### src/rtl/store_lane_sequencer_pkg.sv
// Shared encodings for the store lane sequencer: access sizes, store opcodes and FSM states.
package store_lane_sequencer_pkg;

  localparam logic [1:0] SZ_B = 2'd0;
  localparam logic [1:0] SZ_H = 2'd1;
  localparam logic [1:0] SZ_W = 2'd2;
  localparam logic [1:0] SZ_D = 2'd3;

  localparam logic [2:0] SB_OP = 3'b000;
  localparam logic [2:0] SH_OP = 3'b001;
  localparam logic [2:0] SW_OP = 3'b010;
  localparam logic [2:0] SD_OP = 3'b011;

  typedef enum logic [1:0] {
    IDLE = 2'd0,
    B0   = 2'd1,
    B1   = 2'd2
  } seqState_e;

  // Decoder helper: store funct3 to access size
  function automatic logic [1:0] storeOpToSize(input logic [2:0] op);
    case (op)
      SB_OP:   return SZ_B;
      SH_OP:   return SZ_H;
      SW_OP:   return SZ_W;
      default: return SZ_D;
    endcase
  endfunction

endpackage

### src/rtl/store_lane_calc.sv
// Combinational lane math: double-width byte mask and shifted data for a store,
// plus the aligned base address and split/illegal classification.
module store_lane_calc
  import store_lane_sequencer_pkg::*;
#(
  parameter int unsigned DW          = 32,
  parameter int unsigned AW          = 32,
  parameter bit          ALLOW_SPLIT = 1'b1,
  localparam int unsigned NB         = DW / 8,
  localparam int unsigned OW         = $clog2(NB)
) (
  input  logic [1:0]      size_i,
  input  logic [AW-1:0]   addr_i,
  input  logic [DW-1:0]   wdata_i,
  output logic [2*NB-1:0] mask2_o,
  output logic [2*DW-1:0] data2_o,
  output logic [AW-1:0]   base_o,
  output logic            split_o,
  output logic            illegal_o
);

  localparam bit DWORD_OK = (NB >= 8);

  logic [OW-1:0]   off;
  logic [2*NB-1:0] sizeMask;
  logic [DW-1:0]   dataMask;

  assign off = addr_i[OW-1:0];

  always_comb begin
    sizeMask = '0;
    case (size_i)
      SZ_B:    sizeMask = (2*NB)'(4'h1);
      SZ_H:    sizeMask = (2*NB)'(4'h3);
      SZ_W:    sizeMask = (2*NB)'(4'hF);
      default: sizeMask = (2*NB)'(8'hFF);
    endcase
  end

  // Expand the unshifted byte mask to bit granularity so data beyond n bytes is dropped
  always_comb begin
    dataMask = '0;
    for (int i = 0; i < int'(NB); i++) begin
      dataMask[8*i +: 8] = {8{sizeMask[i]}};
    end
  end

  assign mask2_o   = sizeMask << off;
  assign data2_o   = {{DW{1'b0}}, wdata_i & dataMask} << {off, 3'b000};
  assign base_o    = {addr_i[AW-1:OW], {OW{1'b0}}};
  assign split_o   = |mask2_o[2*NB-1:NB];
  assign illegal_o = ((size_i == SZ_D) && !DWORD_OK) || (split_o && !ALLOW_SPLIT);

endmodule

### src/rtl/store_lane_sequencer.sv
// Store path between M-stage and data bus: issues one or two lane-aligned beats per
// store over a valid/ready handshake, or a one-cycle err pulse for illegal requests.
module store_lane_sequencer
  import store_lane_sequencer_pkg::*;
#(
  parameter int unsigned DW          = 32,
  parameter int unsigned AW          = 32,
  parameter bit          ALLOW_SPLIT = 1'b1,
  localparam int unsigned NB         = DW / 8
) (
  input  logic          clk,
  input  logic          reset,
  input  logic          req_valid,
  output logic          req_ready,
  input  logic [1:0]    req_size,
  input  logic [AW-1:0] req_addr,
  input  logic [DW-1:0] req_wdata,
  output logic          mem_valid,
  input  logic          mem_ready,
  output logic [AW-1:0] mem_addr,
  output logic [DW-1:0] mem_wdata,
  output logic [NB-1:0] mem_byteen,
  output logic          err,
  output logic [AW-1:0] err_addr
);

  logic [2*NB-1:0] mask2;
  logic [2*DW-1:0] data2;
  logic [AW-1:0]   base;
  logic            split;
  logic            illegal;

  store_lane_calc #(
    .DW          (DW),
    .AW          (AW),
    .ALLOW_SPLIT (ALLOW_SPLIT)
  ) u_calc (
    .size_i    (req_size),
    .addr_i    (req_addr),
    .wdata_i   (req_wdata),
    .mask2_o   (mask2),
    .data2_o   (data2),
    .base_o    (base),
    .split_o   (split),
    .illegal_o (illegal)
  );

  seqState_e     state_q;
  logic          memValid_q;
  logic [AW-1:0] memAddr_q;
  logic [DW-1:0] memWdata_q;
  logic [NB-1:0] memByteen_q;
  logic [AW-1:0] b1Addr_q;
  logic [DW-1:0] b1Wdata_q;
  logic [NB-1:0] b1Byteen_q;
  logic          splitPend_q;
  logic          err_q;
  logic [AW-1:0] errAddr_q;

  logic lastBeat;
  logic accept;

  // Ready combinationally follows mem_ready so a finishing beat can overlap the next accept
  assign lastBeat  = ((state_q == B0) && !splitPend_q) || (state_q == B1);
  assign req_ready = (state_q == IDLE) || (lastBeat && memValid_q && mem_ready);
  assign accept    = req_valid && req_ready;

  always_ff @(posedge clk or negedge reset) begin
    if (!reset) begin
      state_q     <= IDLE;
      memValid_q  <= 1'b0;
      memAddr_q   <= '0;
      memWdata_q  <= '0;
      memByteen_q <= '0;
      b1Addr_q    <= '0;
      b1Wdata_q   <= '0;
      b1Byteen_q  <= '0;
      splitPend_q <= 1'b0;
      err_q       <= 1'b0;
      errAddr_q   <= '0;
    end else begin
      err_q <= 1'b0;
      if (accept) begin
        if (illegal) begin
          state_q    <= IDLE;
          memValid_q <= 1'b0;
          err_q      <= 1'b1;
          errAddr_q  <= req_addr;
        end else begin
          state_q     <= B0;
          memValid_q  <= 1'b1;
          memAddr_q   <= base;
          memWdata_q  <= data2[DW-1:0];
          memByteen_q <= mask2[NB-1:0];
          b1Addr_q    <= base + AW'(NB);
          b1Wdata_q   <= data2[2*DW-1:DW];
          b1Byteen_q  <= mask2[2*NB-1:NB];
          splitPend_q <= split;
        end
      end else if (memValid_q && mem_ready) begin
        if ((state_q == B0) && splitPend_q) begin
          state_q     <= B1;
          memAddr_q   <= b1Addr_q;
          memWdata_q  <= b1Wdata_q;
          memByteen_q <= b1Byteen_q;
          splitPend_q <= 1'b0;
        end else begin
          state_q    <= IDLE;
          memValid_q <= 1'b0;
        end
      end
    end
  end

  assign mem_valid  = memValid_q;
  assign mem_addr   = memAddr_q;
  assign mem_wdata  = memWdata_q;
  assign mem_byteen = memByteen_q;
  assign err        = err_q;
  assign err_addr   = errAddr_q;

endmodule

### config.mk
export PLATFORM = ihp-sg13g2
export DESIGN_NAME = store_lane_sequencer
export DESIGN_NICKNAME = d
export VERILOG_FILES = /design/src/rtl/store_lane_sequencer_pkg.sv /design/src/rtl/store_lane_calc.sv /design/src/rtl/store_lane_sequencer.sv
export SDC_FILE = /design/constraint.sdc
export NUM_CORES = 1
export LEC_CHECK = 0
export BUFFER_PORTS_ARGS = -buffer_cell sg13g2_buf_2
export CAP_MARGIN = 15
export CORE_MARGIN = 18
export CORE_UTILIZATION = 35
export DETAILED_ROUTE_END_ITERATION = 10
export HOLD_SLACK_MARGIN = 0.03
export PLACE_DENSITY = 0.6
export SYNTH_ARGS = -nofsm -noshare
export SYNTH_HDL_FRONTEND = slang
export SYNTH_SLANG_ARGS = --single-unit
### constraint.sdc
create_clock -name clk -period 1.3 [get_ports clk]
set_input_delay 0.325 -clock clk [delete_from_list [all_inputs] [get_ports clk]]
set_output_delay 0.325 -clock clk [all_outputs]
set_load 0.01 [all_outputs]
Yosys cells after proc, flatten, opt, wreduce, memory -nomap -nowiden
Index checks and enable logic that the tools add are counted.
{"block": "classes", "addsub": 1, "eq_ne": 7, "shift": 2, "muxes": 27, "bitwise_logic": 2, "reduce_logical": 18}
{"cell": "$mux 32", "count": 8}
{"cell": "$shl 32x5->64", "count": 1}
{"cell": "$add 32x3->32 const B", "count": 1}
{"cell": "$and 32x32->32", "count": 1}
{"cell": "$pmux 8 s3", "count": 1}
{"cell": "$mux 4", "count": 4}
{"cell": "$mux 1", "count": 11}
{"cell": "$shl 8x2->8", "count": 1}
{"cell": "$eq 2x2->1 const B", "count": 3}
{"cell": "$logic_and 1x1->1", "count": 6}
{"cell": "$mux 2", "count": 3}
{"cell": "$reduce_and 2->1", "count": 3}
{"cell": "$eq 2x1->1 const B", "count": 2}
{"cell": "$logic_not 2->1", "count": 2}
{"cell": "$ne 2x2->1 const B", "count": 2}
{"cell": "$reduce_bool 2->1", "count": 2}
{"cell": "$reduce_or 4->1", "count": 1}
{"cell": "$reduce_and 3->1", "count": 1}
{"cell": "$logic_or 1x1->1", "count": 2}
{"cell": "$logic_not 1->1", "count": 1}
{"cell": "$not 1->1", "count": 1}
{"block": "totals", "reg_bits": 173, "input_bits": 70, "out_inout_bits": 103, "elab_cells": 68}

Longest topological paths before layout
Gate-level depths: netlist of the first run.
{"block": "logic_depth", "depth_word": 9, "depth_mapped": 9, "mapped_depth_nobuf": 5}

Hierarchy
Synthesis of the first run repeated with hierarchy kept, for this count alone.
{"block": "hier_totals", "cells_unflattened": 791, "area_unflattened_um2": 16662.8}
{"module": "store_lane_sequencer", "n_inst": 1, "cells_each": 571, "area_each_um2": 14497.1}
{"module": "store_lane_calc", "n_inst": 1, "cells_each": 220, "area_each_um2": 2165.8}

Worst setup path before layout of the first run
OpenSTA, ideal clock, no wires.
{"block": "synth_timing", "path_kind": "input port to flip-flop", "from": "in req_addr[3]", "to": "reg b1Addr_q[27]", "setup_time_ns": 0.123, "t_arrival_ns": 1.170, "slack_ns": 0.006, "stages": 7, "n_path_buf": 2, "cell_sequence": "buf_8 > nand4_1 > or4_1 > buf_4 > nor4_2 > xnor2_1 > o21ai_1"}
{"block": "synth_between", "elab_chain_len": 1}
{"item": "start: declaration", "line": "store_lane_sequencer.sv:16", "text": "input logic [AW-1:0] req_addr,"}
{"item": "$add 32x3->32", "line": "store_lane_sequencer.sv:95", "text": "b1Addr_q <= base + AW'(NB);"}
{"item": "end signal: assignment", "line": "store_lane_sequencer.sv:95"}
{"item": "end: declaration", "line": "store_lane_sequencer.sv:53", "text": "logic [AW-1:0] b1Addr_q;"}
Every way passes these cells.
A chain may end at the register's enable or synchronous reset.

Worst setup path in the final report of the first run
{"block": "layout_timing", "from": "reg state_q[1]", "to": "out req_ready"}
{"block": "layout_between", "elab_chain_len": 6, "word_cells_on_any_way": 8, "cone_classes": "eq/ne (2); reduce/logical (6)"}
{"item": "start: declaration", "line": "store_lane_sequencer.sv:48", "text": "seqState_e state_q;"}
{"item": "start signal: assignment", "line": "store_lane_sequencer.sv:70", "text": "state_q <= IDLE;"}
{"item": "start signal: assignment", "line": "store_lane_sequencer.sv:85", "text": "state_q <= IDLE;"}
{"item": "start signal: assignment", "line": "store_lane_sequencer.sv:90", "text": "state_q <= B0;"}
{"item": "$eq 2x1->1", "line": "store_lane_sequencer.sv:64", "text": "assign lastBeat = ((state_q == B0) && !splitPend_q) || (state_q == B1);"}
{"item": "$logic_and 1x1->1", "line": "store_lane_sequencer.sv:64"}
{"item": "$logic_or 1x1->1", "line": "store_lane_sequencer.sv:64"}
{"item": "$logic_and 1x1->1 (2 in series)", "line": "store_lane_sequencer.sv:65", "text": "assign req_ready = (state_q == IDLE) || (lastBeat && memValid_q && mem_ready);"}
{"item": "$logic_or 1x1->1 *", "line": "store_lane_sequencer.sv:65"}
{"item": "end: declaration", "line": "store_lane_sequencer.sv:14", "text": "output logic req_ready,"}
Mark *: on every way between the ends. The rest lies on a longest branch, timed or not.

==> impl_metrics.yaml, run 1 <==
outcome:
  status: "finished, violations left"
  violations: "max-fanout violations, negative setup slack"
floorplan:
  die_height_um: 241
  core_region_area_sq_um: 41800
  nWellTaps: 0
  io_pins: 173
  rows: 54
  die_area_sq_um: 58200
  die_w_um: 241
  start_util: 0.352
setup_path:
  cp-start-kind: "register"
  crit_fanout: 4
  worstReg2RegEnd: "mem_wdata[6]"
  arrival_ns: 1.03
  reg2regPathDepth: 8
  r2r_start: "state_q[1]"
  cp-end-kind: "output port"
  critPathRequiredTime_ns: 0.98
  r2r_setup_slack_ns: -0.01
  crit_type: "register to output port"
cts:
  cts_tree: "done"
  cts_inserted_buffers: 49
  path_clk_slew_ns: 0.03
  clkLatencyLatePin_ns: 0.38
  cts_root_buf: "buf_8"
  cts.hold.buffers_added: 0
  cts_sinks: 161
  clock_path_buffers: 3
  cts.htree.levels: 5
layout:
  multi_input_area_sq_um: 6000
  regArea_sq_um: 7890
  finish.instance_area_sq_um: 19400
  diodes: 0
  layout-drive-gt1-share: 0.285
  syn2layout_area_growth_pct: 31.3
  nNetsFinal: 1208
  fin_util: 0.463
  nFillCells: 2467
placed_design:
  numPortBuffers: 170
  post-dp-hpwl_mm: 27.1
  gp_congestion: 0.510
  placed_area_sq_um: 17600
synth:
  yosysWarnings: 1
  syn_area_per_cell_sq_um: 18.8
  ys_seq_area_frac: 0.535
  yosysUniqueCellTypes: 31
  synth.most_common_cell: "dfrbpq_1"
  synth_common_cells: "dfrbpq_1 (161), mux2_1 (112), nand2_1 (99), o21ai_1 (94)"
  syn_inst: 784
  synth_area_sq_um: 14700
  synthFlopType: "dfrbpq_1"
  yosysTopAreaCell: "dfrbpq_1"
  synth_area_leaders: "dfrbpq_1 (54%), mux2_1 (14%), o21ai_1 (5.8%)"
  yosysTopAreaCellShare: 0.535
  ys_ff_latch: 161
global_routing:
  grt_pass1_wl_mm: 51.4
  grt-ovfl-total: 0
  grt_max_degree: 17
  antenna_found_initial: 0
  track_usage: 0.0771
  grt_pass1_vias: 7214
timing:
  fin_crit_sh: 1.04
  fin_ws_ns: -0.0531
  final_hold_viol_count: 0
  slew_viol_final: 0
  drv_fanout: 1
  finalCriticalPeriod_ns: 1.35
  max_freq_mhz: 739
  worstMarginPinSlew_ns: 0.387
  fin_worst_skew_ns: 0.0174
  setup_violations: 3
  slew_headroom: 0.846
  rsz0062_at_grt: "yes"
hold_path:
  min_path_type: "input pin to register"
  hp-start: "req_wdata[29]"
  hold_end: "b1Wdata_q[21]"
  hold_path_depth: 3
routing:
  drt-pass1-iter-count: 4
  drt_wl_total_mm: 34.3
  route.antenna.remaining_nets: 0
  top_signal_layer_used: "Metal4"
  route.detailed.drc: 0
  wl_per_cell_um: 30.2
  route.metal4.wl_um: 697
  via_per_inst: 5.87
  vias: 6675
  drt_iter0_drc: 350
  wl_metal3_mm: 15.9
  wirelength_metal2_mm: 17.7
job:
  maxCapViolations: 0
power:
  ir_worst_vdd_mv: 12.8
  swShare: 0.232
  power_frac_clock: 0.250
  p_per_area_nw_per_um2: 1100
  combPwrFrac: 0.258
  p_total_w: 0.0213
  leakage_nw: 1550
  seq_power_share: 0.492
  p_switching_w: 0.00494
  intPower_w: 0.0163
[flip-flops by register name, summed over array words and instances, names as in the netlist]
signal,flops
err_addr,32
b1Wdata_q,24
err,1
state_q,2
mem_byteen,4
mem_addr,30
b1Addr_q,30
mem_valid,1
b1Byteen_q,4
splitPend_q,1
mem_wdata,32
[cell usage in the layout (no fill, tap or decap), types with 25 or more instances in the layout]
master | Yosys | routed
buf_2 | 31 | 203
a22oi_1 | 33 | 33
o21ai_1 | 94 | 94
buf_8 | 3 | 65
xnor2_1 | 25 | 25
nand2_1 | 99 | 99
dfrbpq_1 | 161 | 157
mux2_1 | 112 | 112
inv_1 | 30 | 30
nor3_1 | 27 | 26
buf_1 | 33 | 123
[worst max path at each step]
| stage | from | to | depth (start not counted) | slack [ns] |
|---|---|---|---|---|
| 3_3_place_gp | req_addr[3] | b1Addr_q[29] | 8 | -0.12 |
| 6_report | state_q[1] | req_ready | 5 | -0.05 |
| 3_5_place_dp | req_addr[3] | b1Addr_q[19] | 8 | -0.15 |
| 4_1_cts | state_q[1] | req_ready | 4 | -0.03 |
| 5_1_grt | state_q[1] | req_ready | 5 | -0.12 |
| 2_1_floorplan | req_addr[3] | b1Addr_q[27] | 7 | 0.006 |
[per-layer routing]
metal / vias up / track usage
Metal1: 3569 / -
Metal2: 3018 / 0.184
Metal3: 88 / 0.130
Metal4: 0 / 0
Metal5: - / 0
[per-stage QoR]
stage	instances	hold slack, ns	setup slack, ns	TNS [ns]
2_1_floorplan	785	0.255	0.00632	0
3_3_place_gp	1073	0.268	-0.115	-4.90
3_5_place_dp	1075	0.271	-0.146	-6.17
4_1_cts	1127	0.135	-0.0269	-0.0504
5_1_grt	1137	0.112	-0.121	-1.10
6_report	1137	0.157	-0.0531	-0.0666
[critical path, cell delays in order, from the launching register on]
cell	delay, ns
dfrbpq_2	0.19
o21ai_1	0.14
buf_1	0.12
a21oi_2	0.08
inv_2	0.05
buf_2	0.09
[power groups by stage]
stage | Clock, W | Sequential [W] | Combinational (W)
final | 0.00532 | 0.0105 | 0.00548
after detailed placement | 0 | 0.0105 | 0.00537
after global routing | 0.00561 | 0.0107 | 0.00603
after global placement | 0 | 0.0105 | 0.00532
after floorplan | 0 | 0.0106 | 0.00260
after CTS | 0.00538 | 0.0105 | 0.00542
[cell type report]
type / instances / share of cell area
sequential: 161 / 0.408
tie: 2 / 0.000750
clock buffer: 49 / 0.0777
timing repair buffer: 377 / 0.195
multi-input combinational: 517 / 0.310
inverter: 30 / 0.00853
clock inverter: 1 / 0.000281
[cells by family after synthesis]
family	count (synthesis)	share of synthesized area
AO/OA/AOI/OAI	170	0.115
XOR/XNOR	29	0.0286
buffers and inverters	105	0.0591
flip-flops	161	0.535
multiplexers	112	0.138
other	1	0.000492
AND/OR/NAND/NOR	206	0.124
[timing repair]
| action | CTS | global route |
|---|---|---|
| setup buffers | 3 | 12 |
| resized for setup | 7 | 16 |
| pin swaps | 2 | 7 |
| endpoints found under the setup margin | 1 | 116 |
(Power assumes the default switching activity.)
==> inputs of run 2 (changes only) <==
Clock period 1.3 ns to 1.2 ns, I/O delays scaled along.
==> run 2 against run 1 <==
  * The run still ends with max-fanout violations, negative setup slack unresolved
  * Flip-flop and latch count unchanged
  * Power rose by 15%
  * Global-route usage increased by 0.19 points
  * Non-clock buffer count rose by 46
  * Clock power grew 8.8%
  * Utilization is 3.6 points higher
  * Critical path depth unchanged
  * Cell count rose by 4.0%
  * Register-to-register slack worse by 0.09 ns
  * Clock skew decreased by 0.011 ns
  * Critical endpoint unchanged
==> impl_metrics.yaml, run 2 (same netlist as run 1, synthesis figures left out) <==
timing:
  fin_crit_sh: 1.09
  drv_fanout: 1
  fin_ws_ns: -0.111
  max_freq_mhz: 763
  slew_viol_final: 0
  final_hold_viol_count: 0
  hold_slack_ns: 0.129
  setup_tns_ns: -2.71
  setup_violations: 58
  rsz0062_at_grt: "yes"
  fin_worst_skew_ns: 0.00679
  worstMarginPinSlew_ns: 0.380
  slew_headroom: 0.848
  finalCriticalPeriod_ns: 1.31
floorplan:
  core_region_area_sq_um: 41800
  start_util: 0.352
  die_height_um: 241
  die_w_um: 241
  rows: 54
  io_pins: 173
  nWellTaps: 0
  die_area_sq_um: 58200
placed_design:
  numPortBuffers: 170
  post-dp-hpwl_mm: 27.3
  gp_congestion: 0.508
  place_ws_ns: -0.243
setup_path:
  critPathRequiredTime_ns: 0.90
  arrival_ns: 1.01
  cpMaxStageDelayCell: "dfrbpq_2"
  worstPathCellList: "o21ai_1, buf_1, a21oi_2, inv_2, buf_8"
  reg2regPathDepth: 10
  slowest_delay_ns: 0.19
  crit_fanout: 3
  cp-end-kind: "output port"
  cp-start-kind: "register"
  crit_type: "register to output port"
layout:
  layout-drive-gt1-share: 0.343
  regArea_sq_um: 7890
  multi_input_area_sq_um: 6210
  fin_util: 0.498
  final_cell_mix: "buf_2 (213), dfrbpq_1 (157), buf_1 (122), mux2_1 (112), o21ai_1 (94)"
  diodes: 0
  nFillCells: 2343
  nNetsFinal: 1254
  final_common_cell: "buf_2"
  syn2layout_area_growth_pct: 41.4
cts:
  cts_tree: "done"
  cts_inserted_buffers: 49
  path_clk_slew_ns: 0.03
  clock_path_buffers: 3
  cts.hold.buffers_added: 0
  cts_root_buf: "buf_8"
  cts_sinks: 161
  cts.htree.levels: 5
  clkLatencyLatePin_ns: 0.37
global_routing:
  grt_pass1_vias: 7406
  grt_pass1_wl_mm: 52.6
  grt_max_degree: 17
  grt-ovfl-total: 0
  antenna_found_initial: 0
  track_usage: 0.0790
job:
  maxCapViolations: 0
routing:
  via_per_inst: 5.82
  drt_iter0_drc: 414
  vias: 6885
  route.antenna.remaining_nets: 0
  route.detailed.drc: 0
  wl_per_cell_um: 29.8
  drt-pass1-iter-count: 4
  drt_wl_total_mm: 35.2
hold_path:
  min_path_type: "input pin to register"
  hold_path_depth: 3
power:
  leakage_nw: 1490
  p_per_area_nw_per_um2: 1170
  ir_worst_vdd_mv: 13.0
outcome:
  violations: "max-fanout violations, negative setup slack"
  status: "finished, violations left"
run 2: cell count changes in the layout (fill, tap and decap cells not counted), moves of 5 or more:
| cell | previous run | this run |
|---|---|---|
| buf_2 | 203 | 213 |
| nor3_2 | 2 | 21 |
| buf_16 | 16 | 33 |
| buf_8 | 65 | 80 |
| a21oi_2 | 2 | 12 |
| buf_4 | 19 | 24 |
| nand2_1 | 99 | 92 |
| nor3_1 | 26 | 7 |
| a21oi_1 | 20 | 10 |
| nand2_2 | 0 | 7 |
run 2: worst paths after layout:
kind / startpoint / endpoint / slack (ns)
setup reg to reg: state_q[1] / mem_addr[14] / -0.10
setup / recovery: state_q[1] / req_ready / -0.11
hold / removal: req_wdata[29] / b1Wdata_q[21] / 0.13
max in group asynchronous: reset / mem_wdata[31] / 0.61
hold reg to reg: b1Addr_q[20] / b1Addr_q[20] / 0.28
min in group asynchronous: reset / mem_addr[16] / 0.33
run 2: timing repair:
action / CTS / global route
endpoints found under the setup margin: 42 / 109
setup buffers: 9 / 17
gates resized for setup: 27 / 79
pin swaps: 16 / 43
run 2: report_power, final:
| group | internal, W | switching [W] | total (W) |
|---|---|---|---|
| Sequential | 0.0105 | 0.000813 | 0.0114 |
| Combinational | 0.00425 | 0.00300 | 0.00725 |
| Clock | 0.00395 | 0.00183 | 0.00579 |
run 2: per-layer routing:
metal   vias up  global-route usage  routed length (um)
Metal5        -                   0                   0
Metal4        0             0.00128                 550
Metal3       67               0.133               16200
Metal2     3156               0.187               18400
Metal1     3662                   -                   -
run 2: metrics by stage:
stage / power (W) / area (sq um) / instances
2_1_floorplan: 0.0143 / 14900 / 785
3_3_place_gp: 0.0175 / 18300 / 1111
3_5_place_dp: 0.0175 / 18300 / 1112
4_1_cts: 0.0237 / 20000 / 1170
5_1_grt: 0.0255 / 20800 / 1183
6_report: 0.0244 / 20800 / 1183
run 2: area by class of cell:
cell class / instances / area share
inverters: 30 / 0.00792
flip-flops and latches: 161 / 0.379
repair buffers: 423 / 0.242
tie cells: 2 / 0.000696
clock inverters: 1 / 0.000261
multi-input cells: 517 / 0.298
clock buffers: 49 / 0.0722
run 2: worst max-delay path: cells and delay by family, from the launching register on:
kind            cells  cell delay (ns)
compound gates      2             0.20
buf+inv             3             0.25
flops               1             0.19
==> inputs of run 3 (changes only) <==
--- a/config.mk
+++ b/config.mk
@@ -13,4 +13,5 @@
 export HOLD_SLACK_MARGIN = 0.03
 export PLACE_DENSITY = 0.6
+export RECOVER_POWER = 50
 export SYNTH_ARGS = -nofsm -noshare
 export SYNTH_HDL_FRONTEND = slang
==> constraint.sdc (replaced) <==
create_clock -name clk -period 1.2 [get_ports clk]
set_input_delay 0.3 -clock clk [delete_from_list [all_inputs] [get_ports clk]]
set_output_delay 0.3 -clock clk [all_outputs]
set_load 0.005 [all_outputs]
==> run 3 against run 2 <==
  * The flow still finishes with violations (max-fanout violations, negative setup slack)
  * Clock power hardly changed
  * Power shrank 2.7%
  * Non-clock buffer count fell by 4
  * Flip-flop and latch count is the same
  * Die area unchanged
  * Critical path type unchanged
  * Critical endpoint unchanged
  * Highest routed layer unchanged
==> impl_metrics.yaml, run 3 (same netlist as run 1, synthesis figures left out) <==
hold_path:
  hold_path_depth: 3
  min_path_type: "input pin to register"
power:
  p_total_w: 0.0237
  leakage_nw: 1500
  ir_worst_vdd_mv: 12.6
  p_per_area_nw_per_um2: 1160
routing:
  vias: 6905
  wl_per_cell_um: 30.0
  route.antenna.remaining_nets: 0
  drt_iter0_drc: 401
  route.detailed.drc: 0
  drt_wl_total_mm: 35.4
  drt-pass1-iter-count: 4
  via_per_inst: 5.86
timing:
  slew_viol_final: 0
  worstMarginPinSlew_ns: 0.363
  slew_headroom: 0.855
  fin_ws_ns: -0.0932
  drv_fanout: 1
  fin_crit_sh: 1.08
  final_hold_viol_count: 0
  setup_violations: 52
  max_freq_mhz: 773
  finalCriticalPeriod_ns: 1.29
  fin_worst_skew_ns: 0.00628
  setup_tns_ns: -1.67
  rsz0062_at_grt: "yes"
layout:
  diodes: 0
  fin_util: 0.487
  syn2layout_area_growth_pct: 38.2
  final_common_cell: "buf_2"
  nNetsFinal: 1250
  final_cells: 1179
  final_cell_mix: "buf_2 (197), dfrbpq_1 (157), buf_1 (150), mux2_1 (112), o21ai_1 (94)"
  layout-drive-gt1-share: 0.317
setup_path:
  r2r_setup_slack_ns: -0.08
  slowest_delay_ns: 0.19
  crit_type: "register to output port"
  critPathRequiredTime_ns: 0.90
  worstPathCellList: "o21ai_1, buf_1, a21oi_2, inv_2, buf_2"
  cpMaxStageDelayCell: "dfrbpq_2"
  cp-end-kind: "output port"
  cp-start-kind: "register"
  arrival_ns: 0.99
  r2r_start: "state_q[1]"
  crit_fanout: 3
  startpoint: "state_q[1]"
  reg2regPathDepth: 9
  endpoint: "req_ready"
  worstReg2RegEnd: "mem_wdata[2]"
cts:
  clock_path_buffers: 3
  cts.hold.buffers_added: 0
  cts.htree.levels: 5
  clkLatencyLatePin_ns: 0.37
  cts_tree: "done"
  cts_root_buf: "buf_8"
  cts_sinks: 161
  path_clk_slew_ns: 0.03
  cts_inserted_buffers: 49
global_routing:
  grt_max_degree: 17
  grt_pass1_wl_mm: 52.3
  grt_pass1_vias: 7388
  track_usage: 0.0786
  grt-ovfl-total: 0
  antenna_found_initial: 0
floorplan:
  die_area_sq_um: 58200
  die_height_um: 241
  nWellTaps: 0
  start_util: 0.352
  die_w_um: 241
  rows: 54
  io_pins: 173
  core_region_area_sq_um: 41800
placed_design:
  gp_congestion: 0.508
  post-dp-hpwl_mm: 27.3
  place_ws_ns: -0.243
  numPortBuffers: 170
  placedCellCount: 1112
job:
  maxCapViolations: 0
outcome:
  violations: "max-fanout violations, negative setup slack"
  status: "finished, violations left"
-- run 3: cell count changes in the layout (fill, tap and decap cells not counted) --
cell,before,now
buf_1,122,150
buf_8,80,72
a21oi_1,10,11
buf_2,213,197
nor2_1,19,18
nor2_2,0,1
a21oi_2,12,11
buf_16,33,26
buf_4,24,23
-- run 3: worst min path at each step --
stage             startpoint             to  slack [ns]
4_1_cts        req_wdata[30]  b1Wdata_q[22]        0.10
2_1_floorplan  b1Byteen_q[3]  b1Byteen_q[3]        0.25
6_report       req_wdata[29]  b1Wdata_q[21]        0.12
5_1_grt        req_wdata[29]  b1Wdata_q[21]        0.09
3_5_place_dp   b1Byteen_q[3]  b1Byteen_q[3]        0.27
3_3_place_gp   b1Byteen_q[3]  b1Byteen_q[3]        0.26
-- run 3: critical path: cells and delay by family, from the launching register on --
family | cells | cell delay [ns]
AOI/OAI and AO/OA | 2 | 0.20
DFF | 1 | 0.19
buffers and inverters | 3 | 0.24
-- run 3: final cells by class --
class / instances / area [sq um]
Tie cell: 2 / 14.5
Sequential cell: 161 / 7890
Clock inverter: 1 / 5.44
Multi-Input combinational cell: 517 / 6210
Clock buffer: 49 / 1500
Inverter: 30 / 165
Timing Repair Buffer: 419 / 4580
Fill cell: 2395 / 21500
-- run 3: routing by layer --
layer	routed length, um	share of wire	track usage	up-vias
Metal4	410	0.012	0.00128	0
Metal5	0	0	0	-
Metal1	-	-	-	3658
Metal2	18700	0.53	0.185	3178
Metal3	16200	0.46	0.133	69
-- run 3: through the flow --
| step | cell area (sq um) | hold slack (ns) |
|---|---|---|
| after global routing | 20400 | 0.0922 |
| final | 20400 | 0.122 |
| after global placement | 18300 | 0.264 |
| after detailed placement | 18300 | 0.267 |
| after CTS | 19900 | 0.101 |
| after floorplan | 14900 | 0.255 |
-- run 3: where the power goes --
part,switching (W),internal (W)
logic,0.00268,0.00390
clock network,0.00184,0.00395
registers,0.000816,0.0105
total,0.00533,0.0184
-- run 3: repair_timing --
item / in CTS / in global routing
pin swaps: 16 / 33
setup buffers: 7 / 16
resized for setup: 15 / 74
setup endpoints to repair: 42 / 109
